## config.mk

```make
export PLATFORM = ihp-sg13g2
export DESIGN_NAME = dzcpu_uop_sequencer
export DESIGN_NICKNAME = d
export VERILOG_FILES = /design/src/rtl/dzcpu_uop_sequencer.sv
export SDC_FILE = /design/constraint.sdc
export NUM_CORES = 1
export LEC_CHECK = 0
export BUFFER_PORTS_ARGS = -buffer_cell sg13g2_buf_2
export CAP_MARGIN = 15
export CELL_PAD_IN_SITES_DETAIL_PLACEMENT = 1
export CELL_PAD_IN_SITES_GLOBAL_PLACEMENT = 1
export CORE_MARGIN = 20
export CORE_UTILIZATION = 38
export DETAILED_ROUTE_END_ITERATION = 10
export PLACE_DENSITY = 0.9
export RECOVER_POWER = 25
export SLEW_MARGIN = 20
export SYNTH_ARGS = -nofsm -noshare
export SYNTH_HDL_FRONTEND = slang
export SYNTH_SLANG_ARGS = --single-unit
```

## constraint.sdc

```tcl
create_clock -name iClock -period 1.2 [get_ports iClock]
set_input_delay 0.12 -clock iClock [delete_from_list [all_inputs] [get_ports iClock]]
set_output_delay 0.12 -clock iClock [all_outputs]
set_load 0.02 [all_outputs]
```

## src/rtl/dzcpu_uop_sequencer.sv

```systemverilog
// Micro-program sequencer for the dzcpu core: owns the micro-PC, loads LUT flow indices,
// steps and terminates microcode flows, and injects the interrupt-entry flow between instructions.
module dzcpu_uop_sequencer #(
  parameter int                 UPC_W        = 8,
  parameter logic [UPC_W-1:0]   INT_FLOW_IDX = UPC_W'(175)
) (
  input  logic             iClock,
  input  logic             iReset,
  input  logic [UPC_W-1:0] iFlowIdx,
  input  logic [3:0]       iUopCtl,
  input  logic             iZ,
  input  logic             iStall,
  input  logic             iIme,
  input  logic [4:0]       iIntReq,
  input  logic [4:0]       iIntEn,
  output logic [UPC_W-1:0] oUopAddr,
  output logic             oLutSel,
  output logic             oPcInc,
  output logic             oFlagUpd,
  output logic             oInstrDone,
  output logic [4:0]       oIntAck,
  output logic [7:0]       oIntVector,
  output logic             oFault
);

  typedef enum logic [1:0] {S_IDLE, S_DECODE, S_EXEC, S_INT} state_e;

  state_e           state_q, state_d;
  logic [UPC_W-1:0] upc_q, upc_d;
  logic             sel_q, sel_d;
  logic [7:0]       vec_q, vec_d;
  logic             fault_q, fault_d;
  logic [4:0]       pend_q, pend_d;

  logic             pc_inc, flag_upd, instr_done;
  logic [4:0]       int_ack;
  logic             eof, step;
  logic [2:0]       int_n;
  logic [4:0]       int_hit;

  assign int_hit = iIntReq & iIntEn;

  // Priority encode the request mask captured at end-of-flow: lowest bit wins.
  always_comb begin
    int_n = 3'd0;
    for (int i = 4; i >= 0; i--)
      if (pend_q[i]) int_n = 3'(i);
  end

  always_comb begin
    state_d    = state_q;
    upc_d      = upc_q;
    sel_d      = sel_q;
    vec_d      = vec_q;
    fault_d    = fault_q;
    pend_d     = pend_q;
    pc_inc     = 1'b0;
    flag_upd   = 1'b0;
    instr_done = 1'b0;
    int_ack    = 5'd0;
    eof        = 1'b0;
    step       = 1'b0;

    if (!iStall) begin
      unique case (state_q)
        S_IDLE: state_d = S_DECODE;
        S_DECODE: begin
          upc_d   = iFlowIdx;
          state_d = S_EXEC;
        end
        S_EXEC: begin
          unique case (iUopCtl)
            4'd0: step = 1'b1;
            4'd1: begin pc_inc = 1'b1; step = 1'b1; end
            4'd2: eof = 1'b1;
            4'd3: begin pc_inc = 1'b1; eof = 1'b1; end
            4'd4: begin flag_upd = 1'b1; eof = 1'b1; end
            4'd5: begin pc_inc = 1'b1; flag_upd = 1'b1; eof = 1'b1; end
            4'd6: begin pc_inc = 1'b1; eof = iZ;  step = !iZ; end
            4'd7: begin pc_inc = 1'b1; eof = !iZ; step = iZ;  end
            4'd8: begin
              pc_inc  = 1'b1;
              sel_d   = 1'b1;
              state_d = S_DECODE;
            end
            4'd9: begin flag_upd = 1'b1; step = 1'b1; end
            default: begin step = 1'b1; fault_d = 1'b1; end
          endcase
          if (step) begin
            upc_d = upc_q + 1'b1;
            if (&upc_q) fault_d = 1'b1;
          end
          // Interrupts are only considered here, so a request must still be up on the end cycle.
          if (eof) begin
            instr_done = 1'b1;
            sel_d      = 1'b0;
            pend_d     = int_hit;
            state_d    = (iIme && |int_hit) ? S_INT : S_DECODE;
          end
        end
        S_INT: begin
          int_ack = pend_q & (~pend_q + 5'd1);
          vec_d   = 8'h40 + {2'b00, int_n, 3'b000};
          upc_d   = INT_FLOW_IDX;
          state_d = S_EXEC;
        end
        default: state_d = S_IDLE;
      endcase
    end
  end

  always_ff @(posedge iClock or negedge iReset) begin
    if (!iReset) begin
      state_q <= S_IDLE;
      upc_q   <= '0;
      sel_q   <= 1'b0;
      vec_q   <= 8'd0;
      fault_q <= 1'b0;
      pend_q  <= 5'd0;
    end else begin
      state_q <= state_d;
      upc_q   <= upc_d;
      sel_q   <= sel_d;
      vec_q   <= vec_d;
      fault_q <= fault_d;
      pend_q  <= pend_d;
    end
  end

  assign oUopAddr   = upc_q;
  assign oLutSel    = sel_q;
  assign oPcInc     = pc_inc;
  assign oFlagUpd   = flag_upd;
  assign oInstrDone = instr_done;
  assign oIntAck    = int_ack;
  assign oIntVector = vec_q;
  assign oFault     = fault_q;

endmodule
```

==> flow_metrics.py, run 1 <==
metrics = {
    "outcome": {
        "status": "finished, final reports clean",
    },
    "global_routing": {
        "grt_max_degree": 9,
        "antenna_found_initial": 0,
        "grt_overflow": 0,
        "grt_pass1_vias": 1421,
        "grt_use_total_pct": 5.71,
        "grt_pass1_wl_mm": 9.04,
    },
    "run": {
        "cap_violations": 0,
    },
    "drt": {
        "drtPass1Iterations": 4,
        "routed.top_layer": "Metal4",
        "viasPerCell": 5.80,
        "vias": 1328,
        "drc": 0,
        "antenna_left": 0,
        "wl_per_cell_um": 25.1,
        "drt_iter0_drc": 39,
        "finalWirelength_mm": 5.76,
        "metal2_length_mm": 3.31,
        "wl_metal4_um": 67,
        "wl_metal3_mm": 2.37,
    },
    "synth": {
        "ys_seq_elements": 21,
        "yosysTopAreaCell": "dfrbpq_1",
        "syn_area_per_cell_um2": 14.8,
        "synthDistinctLibCells": 34,
        "synthesis.area_um2": 2380,
        "ys_warn_count": 1,
        "seq_area_frac_synth_pct": 43.2,
        "netlist_top_cells_area": "dfrbpq_1 43%, o21ai_1 6.1%, nand2_1 5.2%",
        "syn_inst": 161,
        "synth_top_area_share_pct": 43.2,
    },
    "power": {
        "intPower_w": 0.00191,
        "seq_power_share_pct": 52.5,
        "ir_drop_mv": 5.50,
        "comb_power_share_pct": 36.2,
        "pwr-share-clk_pct": 11.3,
        "p_sw_w": 0.000902,
        "power_density_nw_per_um2": 945,
        "switching_share_pct": 32.1,
        "leakagePower_nw": 174,
    },
    "min_path": {
        "hold_path_class": "in2reg",
    },
    "cells_and_area": {
        "layout.area.seq_um2": 1030,
        "multiInputGateArea_um2": 1180,
        "drive_above_1_share_pct": 29.7,
        "fillers": 449,
        "diodes": 0,
        "area_growth_pct": 24.9,
        "final_nets": 255,
    },
    "clock_network": {
        "clockBufferDepth": 2,
        "clock_sinks": 21,
        "clock_latency_ns": 0.19,
        "clkTransAtPathRegs_ns": 0.04,
        "tritoncts": "done",
        "cts_root_buf": "buf_4",
        "htreeDepth": 2,
        "numCtsBuffers": 5,
    },
    "critical_path": {
        "crit_path_top_delay_cell": "dfrbpq_2",
        "cp_data_required_time_ns": 1.08,
        "crit_arrival_ns": 1.00,
        "crit_fanout": 6,
        "cpMostUsedCell": "buf_2",
        "crit_chain": "buf_2 -> nand2_2 -> or4_1 -> nor2_1 -> buf_2",
        "r2r_slack_ns": 0.13,
        "critPathKind": "reg2out",
        "critPathCaptureType": "output pin",
        "startpoint_type": "flop",
        "cp_slowest_stage_delay_ns": 0.22,
    },
    "timing": {
        "tns_ns": 0,
        "fin_skew_ns": 0.00497,
        "max_slew_margin_pct": 90.7,
        "finalMaxSlewViolations": 0,
        "maxClockFrequency_mhz": 893,
        "setup_viol": 0,
        "hold_viol": 0,
        "worst_slack_ns": 0.0803,
        "layout_min_cycle_time_ns": 1.12,
        "rsz0062_at_grt": "false",
        "finalCritPeriodShare_pct": 93.3,
        "tightestPinTransition_ns": 0.232,
        "drv_fanout": 0,
    },
    "placement": {
        "io_buffers": 48,
        "hpwlAfterDp_mm": 4.82,
        "dp_slack_ns": 0.0828,
        "place.gp.congestion": 0.528,
    },
    "die": {
        "core_area_um2": 5950,
        "die_x_um": 119,
        "initial_utilization_pct": 40.1,
        "num_io_pins": 53,
        "die_area_um2": 14200,
        "rows": 20,
        "die_h_um": 119,
        "taps": 0,
    },
}
==> synthesized netlist by cell type (all sizes together) <==
cell     n
dfrbpq  21
nor2b    4
nand2b   4
and2     5
and4     3
a21oi    7
a22oi    5
nand2   18
inv     10
a21o     7
xnor2    1
nor3    11
or4      1
or2      1
a221oi   4
and3     3
nor2    17
o21ai   16
mux2     1
nand3    4
tielo    1
nand3b   1
nand4    4
buf      9
nor4     3
==> placed cells by master (no fill, tap or decap), drive strengths merged, types with 7 or more instances in the layout <==
master  Yosys  routed
nor3       11      11
inv        10      13
nand2      18      18
nor2       17      17
buf         9      71
dfrbpq     21      21
a21oi       7       7
a21o        7       7
o21ai      16      16
==> cell families (layout without fill, tap and decap cells) <==
| group | Yosys count | after routing | share of synthesized area (%) |
|---|---|---|---|
| compound gates | 39 | 39 | 17.4 |
| xor+xnor | 1 | 1 | 0.609 |
| buf+inv | 19 | 84 | 7.15 |
| flops | 21 | 21 | 43.2 |
| mux | 1 | 1 | 0.837 |
| other cells | 1 | 4 | 0.304 |
| simple gates | 79 | 79 | 30.5 |
==> timing repair <==
action                                  CTS  global route
resized for setup                         0             4
endpoints found under the setup margin    0             6
hold buffers                              0             0
setup buffers                             0             2
==> layout make-up <==
type / instances / share of cell area [%]
Clock buffer: 5 / 2.44
Sequential cell: 21 / 34.7
Tie cell: 4 / 0.975
Multi-Input combinational cell: 120 / 39.7
Timing Repair Buffer: 66 / 19.8
Inverter: 10 / 1.89
Clock inverter: 3 / 0.548
==> sequential cells by signal (all words and copies together) (netlist names) <==
name and count:
pend_q 5, oFault 1, oUopAddr 8, oLutSel 1
oIntVector 4, state_q 2
==> metal layers <==
layer	track usage [%]	vias up
Metal2	15.3	597
Metal1	-	714
Metal3	8.43	17
Metal5	0	-
Metal4	0	0
==> critical path, delay by kind of cell (launching register included) <==
family                 cells  cell delay, ns
buffers and inverters      2            0.23
DFF                        1            0.22
and+or+nand+nor            3            0.36
==> power groups by stage <==
stage                     Clock [W]  Combinational [W]  Sequential (W)
final                      0.000318            0.00102         0.00148
after global routing       0.000354            0.00114         0.00151
after CTS                  0.000324            0.00102         0.00148
after detailed placement          0            0.00101         0.00149
after global placement            0           0.000985         0.00148
after floorplan                   0           0.000563         0.00155
==> path summary, 6_finish.rpt <==
path	startpoint	to	cells past startpoint
hold / removal	iIntReq[1]	pend_q[1]	3
setup reg to reg	oUopAddr[1]	oUopAddr[7]	5
min in group asynchronous	iReset	oIntVector[5]	1
hold reg to reg	oIntVector[6]	oIntVector[6]	1
max in group asynchronous	iReset	oLutSel	2
setup / recovery	state_q[0]	oIntAck[4]	5
==> metrics by stage <==
stage / std cells / util [%] / area [um2] / hold slack, ns / power [W]
2_1_floorplan: 164 / - / 2410 / 0.217 / 0.00211
3_3_place_gp: 219 / 48.2 / 2870 / 0.272 / 0.00246
3_5_place_dp: 219 / 48.2 / 2870 / 0.277 / 0.00250
4_1_cts: 227 / 49.7 / 2960 / 0.109 / 0.00282
5_1_grt: 229 / 50.0 / 2980 / 0.117 / 0.00300
6_report: 229 / 50.0 / 2980 / 0.114 / 0.00281
No activity file was read; power rests on OpenSTA's default activity.
==> inputs of run 2 (changes only) <==
CORE_MARGIN = 18   (was 20)
CTS_CLUSTER_SIZE = 4   (was not set)
==> flow_metrics.py, run 2 (synthesized netlist as in run 1, its figures left out) <==
metrics = {
    "outcome": {
        "status": "finished, final reports clean",
    },
    "drt": {
        "drt_iter0_drc": 73,
        "drc": 0,
        "vias": 1350,
        "finalWirelength_mm": 5.87,
        "antenna_left": 0,
        "viasPerCell": 5.92,
        "drtPass1Iterations": 4,
        "wl_per_cell_um": 25.8,
    },
    "power": {
        "ir_drop_mv": 5.10,
        "pwr-share-clk_pct": 11.5,
        "finalPower_w": 0.00282,
        "seq_power_share_pct": 53.1,
        "comb_power_share_pct": 35.4,
        "power_density_nw_per_um2": 954,
        "intPower_w": 0.00191,
        "leakagePower_nw": 174,
        "p_sw_w": 0.000918,
        "switching_share_pct": 32.5,
    },
    "critical_path": {
        "crit_arrival_ns": 0.99,
        "crit_fanout": 8,
        "crit_path_top_delay_cell": "dfrbpq_2",
        "cp_data_required_time_ns": 1.08,
        "cp_slowest_stage_delay_ns": 0.22,
        "critPathKind": "reg2out",
        "r2r_end": "oUopAddr[7]",
        "reg2reg_from": "oUopAddr[2]",
        "startpoint_type": "flop",
        "cpMostUsedCell": "buf_2",
        "crit_chain": "inv_1 -> nor2_2 -> buf_2 -> and3_1 -> buf_2",
        "reg2reg_depth": 5,
        "critPathCaptureType": "output pin",
        "r2r_slack_ns": 0.11,
    },
    "min_path": {
        "hold_path_class": "in2reg",
        "worstHoldStart": "iIntReq[1]",
        "min_to": "pend_q[1]",
        "holdPathStages": 3,
    },
    "cells_and_area": {
        "drive_above_1_share_pct": 30.3,
        "final_nets": 254,
        "layout_commonest_cell": "buf_2",
        "fin_util_pct": 49.7,
        "diodes": 0,
        "layout_common_cells": "49 x buf_2, 19 x dfrbpq_1, 16 x o21ai_1, 16 x buf_1, 15 x nand2_1",
        "area_growth_pct": 24.1,
        "largest_register_ffs": 8,
    },
    "timing": {
        "layout_min_cycle_time_ns": 1.11,
        "rsz0062_at_grt": "false",
        "holdWs_ns": 0.107,
        "finalCritPeriodShare_pct": 92.3,
        "tns_ns": 0,
        "maxClockFrequency_mhz": 903,
        "hold_viol": 0,
        "fin_skew_ns": 0.00441,
        "finalMaxSlewViolations": 0,
        "tightestPinTransition_ns": 0.246,
        "setup_viol": 0,
        "drv_fanout": 0,
        "max_slew_margin_pct": 90.2,
    },
    "die": {
        "die_h_um": 115,
        "initial_utilization_pct": 40.1,
        "core_area_um2": 5950,
        "num_io_pins": 53,
        "rows": 20,
        "die_x_um": 115,
        "die_area_um2": 13300,
        "taps": 0,
    },
    "placement": {
        "io_buffers": 48,
        "hpwlAfterDp_mm": 4.74,
        "place.gp.congestion": 0.545,
    },
    "global_routing": {
        "grt_max_degree": 9,
        "grt_use_total_pct": 6.08,
        "antenna_found_initial": 0,
        "grt_pass1_vias": 1421,
        "grt_pass1_wl_mm": 9.19,
        "grt_overflow": 0,
    },
    "clock_network": {
        "numCtsBuffers": 5,
        "htreeDepth": 2,
        "tritoncts": "done",
        "hold_buffers": 0,
        "clkTransAtPathRegs_ns": 0.04,
        "clock_sinks": 21,
        "cts_root_buf": "buf_4",
        "clockBufferDepth": 2,
        "clock_latency_ns": 0.19,
    },
    "run": {
        "cap_violations": 0,
    },
}
==> run 2: cell types whose count changed in the layout (fill, tap and decap cells not counted) <==
| cell | before | now |
|---|---|---|
| buf_8 | 1 | 0 |
| inv_4 | 0 | 1 |
| inv_2 | 1 | 0 |
| nand2_2 | 2 | 3 |
| nor2_1 | 13 | 12 |
| nor2_2 | 4 | 5 |
| buf_2 | 48 | 49 |
| buf_4 | 6 | 5 |
| nand2_1 | 16 | 15 |
==> run 2: layout make-up <==
| type | count | area, um2 |
|---|---|---|
| clock buffers | 5 | 72.6 |
| clock inverters | 3 | 16.3 |
| fillers | 462 | 2990 |
| inverters | 10 | 59.9 |
| multi-input cells | 120 | 1190 |
| flip-flops and latches | 21 | 1030 |
| tie cells | 4 | 29.0 |
| repair buffers | 65 | 561 |
==> run 2: power groups by stage <==
stage | logic [W] | registers, W | clock network (W)
final | 0.00100 | 0.00150 | 0.000324
after global routing | 0.00110 | 0.00153 | 0.000358
after CTS | 0.000989 | 0.00149 | 0.000329
after detailed placement | 0.000976 | 0.00150 | 0
after global placement | 0.000950 | 0.00149 | 0
after floorplan | 0.000563 | 0.00155 | 0
==> run 2: timing repair <==
| action | CTS | global route |
|---|---|---|
| pin swaps | 0 | 0 |
| hold endpoints to repair | 0 | 0 |
| resized for setup | 1 | 6 |
| setup buffers | 1 | 1 |
| setup endpoints to repair | 2 | 8 |
==> run 2: per-layer routing <==
layer	share of wire (%)	global-route usage (%)	wire length, um	up-vias
Metal5	0	0	0	-
Metal4	1.9	0	109	0
Metal3	42	9.06	2460	22
Metal2	56	16.2	3300	614
Metal1	-	-	-	714
==> run 2: how the worst max path moves through the flow <==
stage          cells after the start           to        start  slack, ns
2_1_floorplan                      5  oUopAddr[7]  oUopAddr[2]       0.14
3_3_place_gp                       7  oUopAddr[3]   iUopCtl[1]       0.15
3_5_place_dp                       7  oUopAddr[5]   iUopCtl[0]       0.13
4_1_cts                            5   oIntAck[0]   state_q[0]      0.007
5_1_grt                            5   oIntAck[0]   state_q[0]       0.02
6_report                           5   oIntAck[0]   state_q[0]       0.09
==> run 2: stage by stage <==
stage / worst slack (ns) / instance area, um2 / std cells
final: 0.0926 / 2960 / 228
after global routing: 0.0249 / 2960 / 228
after CTS: 0.00693 / 2940 / 227
after detailed placement: 0.126 / 2840 / 218
after global placement: 0.151 / 2840 / 218
after floorplan: 0.142 / 2410 / 164
==> run 2: critical path, delay by kind of cell (launching register included) <==
kind / cells / cell delay, ns
buffers and inverters: 3 / 0.32
flip-flops: 1 / 0.22
AND/OR/NAND/NOR: 2 / 0.24
==> inputs of run 3 (changes only) <==
--- a/config.mk
+++ b/config.mk
@@ -11,2 +11,3 @@
 export CELL_PAD_IN_SITES_GLOBAL_PLACEMENT = 1
+export CORE_ASPECT_RATIO = 0.9
 export CORE_MARGIN = 18
--- a/constraint.sdc
+++ b/constraint.sdc
@@ -3,2 +3,2 @@
 set_output_delay 0.12 -clock iClock [all_outputs]
-set_load 0.02 [all_outputs]
+set_load 0.05 [all_outputs]
==> flow_metrics.py, run 3 (synthesized netlist as in run 1, its figures left out) <==
metrics = {
    "outcome": {
        "status": "finished, violations left",
        "violations": "negative setup slack",
    },
    "global_routing": {
        "antenna_found_initial": 0,
        "grt_overflow": 0,
        "grt_max_degree": 9,
        "grt_use_total_pct": 6.29,
        "grt_pass1_vias": 1466,
        "grt_pass1_wl_mm": 9.30,
    },
    "timing": {
        "tightestPinTransition_ns": 0.245,
        "maxClockFrequency_mhz": 833,
        "rsz0062_at_grt": "true",
        "max_slew_margin_pct": 90.2,
        "finalMaxSlewViolations": 0,
        "hold_viol": 0,
        "drv_fanout": 0,
        "worst_slack_ns": -0.00101,
        "fin_skew_ns": 0.00552,
        "layout_min_cycle_time_ns": 1.20,
        "finalCritPeriodShare_pct": 100,
        "setup_viol": 1,
        "tns_ns": -0.00101,
    },
    "min_path": {
        "hold_path_class": "in2reg",
    },
    "clock_network": {
        "numCtsBuffers": 5,
        "clock_sinks": 21,
        "cts_root_buf": "buf_4",
        "htreeDepth": 2,
        "clkTransAtPathRegs_ns": 0.04,
        "tritoncts": "done",
        "clock_latency_ns": 0.19,
        "clockBufferDepth": 2,
    },
    "critical_path": {
        "cp_slowest_stage_delay_ns": 0.28,
        "crit_path_top_delay_cell": "or4_1",
        "crit_arrival_ns": 1.08,
        "critPathKind": "reg2out",
        "crit_chain": "buf_8 -> nand2_2 -> or4_1 -> nor3_2 -> buf_8",
        "startpoint_type": "flop",
        "crit_fanout": 5,
        "cpMostUsedCell": "buf_8",
        "critPathCaptureType": "output pin",
        "cp_data_required_time_ns": 1.08,
    },
    "placement": {
        "placed_cell_area_um2": 2870,
        "io_buffers": 48,
        "hpwlAfterDp_mm": 4.84,
        "place.gp.congestion": 0.544,
        "dp_cells": 222,
    },
    "drt": {
        "antenna_left": 0,
        "drc": 0,
        "metal2_length_mm": 3.41,
        "drt_iter0_drc": 82,
        "finalWirelength_mm": 6.31,
        "wl_metal4_um": 236,
        "viasPerCell": 6.00,
        "wl_metal3_mm": 2.64,
        "vias": 1411,
        "wl_per_cell_um": 26.8,
        "drtPass1Iterations": 4,
    },
    "cells_and_area": {
        "layout_common_cells": "45 x buf_2, 23 x buf_1, 20 x dfrbpq_1",
        "diodes": 0,
        "finalNonFillerCells": 235,
        "final_nets": 261,
        "drive_above_1_share_pct": 29.8,
        "fillers": 447,
        "area_growth_pct": 28.7,
        "design_area_um2": 3070,
        "layout_commonest_cell": "buf_2",
        "largest_register_ffs": 8,
    },
    "die": {
        "core_area_um2": 5960,
        "num_io_pins": 53,
        "rows": 19,
        "die_x_um": 119,
        "initial_utilization_pct": 40.0,
        "die_h_um": 111,
        "die_area_um2": 13300,
        "taps": 0,
    },
    "power": {
        "ir_drop_mv": 7.31,
        "leakagePower_nw": 171,
        "power_density_nw_per_um2": 1020,
    },
    "run": {
        "cap_violations": 0,
    },
}
## run 3: cell types whose count changed in the layout (fill, tap and decap cells not counted), sizes merged
cell,previous run,this run
buf,70,77
## run 3: metrics by stage
step,util (%),hold slack [ns],total power (W),setup WS [ns]
final,51.4,0.104,0.00313,-0.00101
after global routing,51.4,0.104,0.00331,-0.0768
after CTS,50.1,0.101,0.00307,0.00801
after detailed placement,48.2,0.277,0.00273,0.0854
after global placement,48.2,0.274,0.00270,0.137
after floorplan,-,0.217,0.00234,-0.0103
## run 3: per-layer routing
layer / up-vias / part of all wire (%) / track usage (%)
Metal1: 726 / - / -
Metal2: 645 / 54 / 16.3
Metal3: 37 / 42 / 9.67
Metal4: 3 / 3.7 / 0
Metal5: - / 0.32 / 0
## run 3: layout make-up
cell class                      count  area, um2  area share (%)
Inverter                           10       56.2            1.83
Sequential cell                    21       1030            33.6
Timing Repair Buffer               72        660            21.5
Clock inverter                      3       16.3           0.532
Clock buffer                        5       72.6            2.37
Tie cell                            4       29.0           0.946
Multi-Input combinational cell    120       1200            39.2
## run 3: worst max-delay path, delay by kind of cell (launching register included)
family / cells / cell delay (ns)
simple gates: 3 / 0.46
flops: 1 / 0.22
buf+inv: 2 / 0.21
## run 3: repair_timing
| item | in CTS | in global routing |
|---|---|---|
| gates resized for setup | 5 | 8 |
| setup endpoints to repair | 5 | 3 |
| gates cloned | 0 | 0 |
| hold buffers | 0 | 0 |
| setup buffers | 1 | 4 |
| pin swaps | 0 | 2 |
## run 3: power by group
part | total (W) | switching (W) | internal, W
clock | 0.000327 | 0.000166 | 0.000161
sequential | 0.00149 | 0.000158 | 0.00133
combinational | 0.00132 | 0.000864 | 0.000459
## run 3: final timing paths
check,slack [ns],depth (start not counted),startpoint,endpoint
min in group asynchronous,0.23,1,iReset,pend_q[4]
max,-0.001,5,state_q[0],oIntAck[3]
min,0.10,3,iIntReq[2],pend_q[2]
min reg2reg,0.29,1,oIntVector[6],oIntVector[6]
max in group asynchronous,0.65,2,iReset,oUopAddr[3]
max reg2reg,0.10,7,state_q[0],pend_q[3]
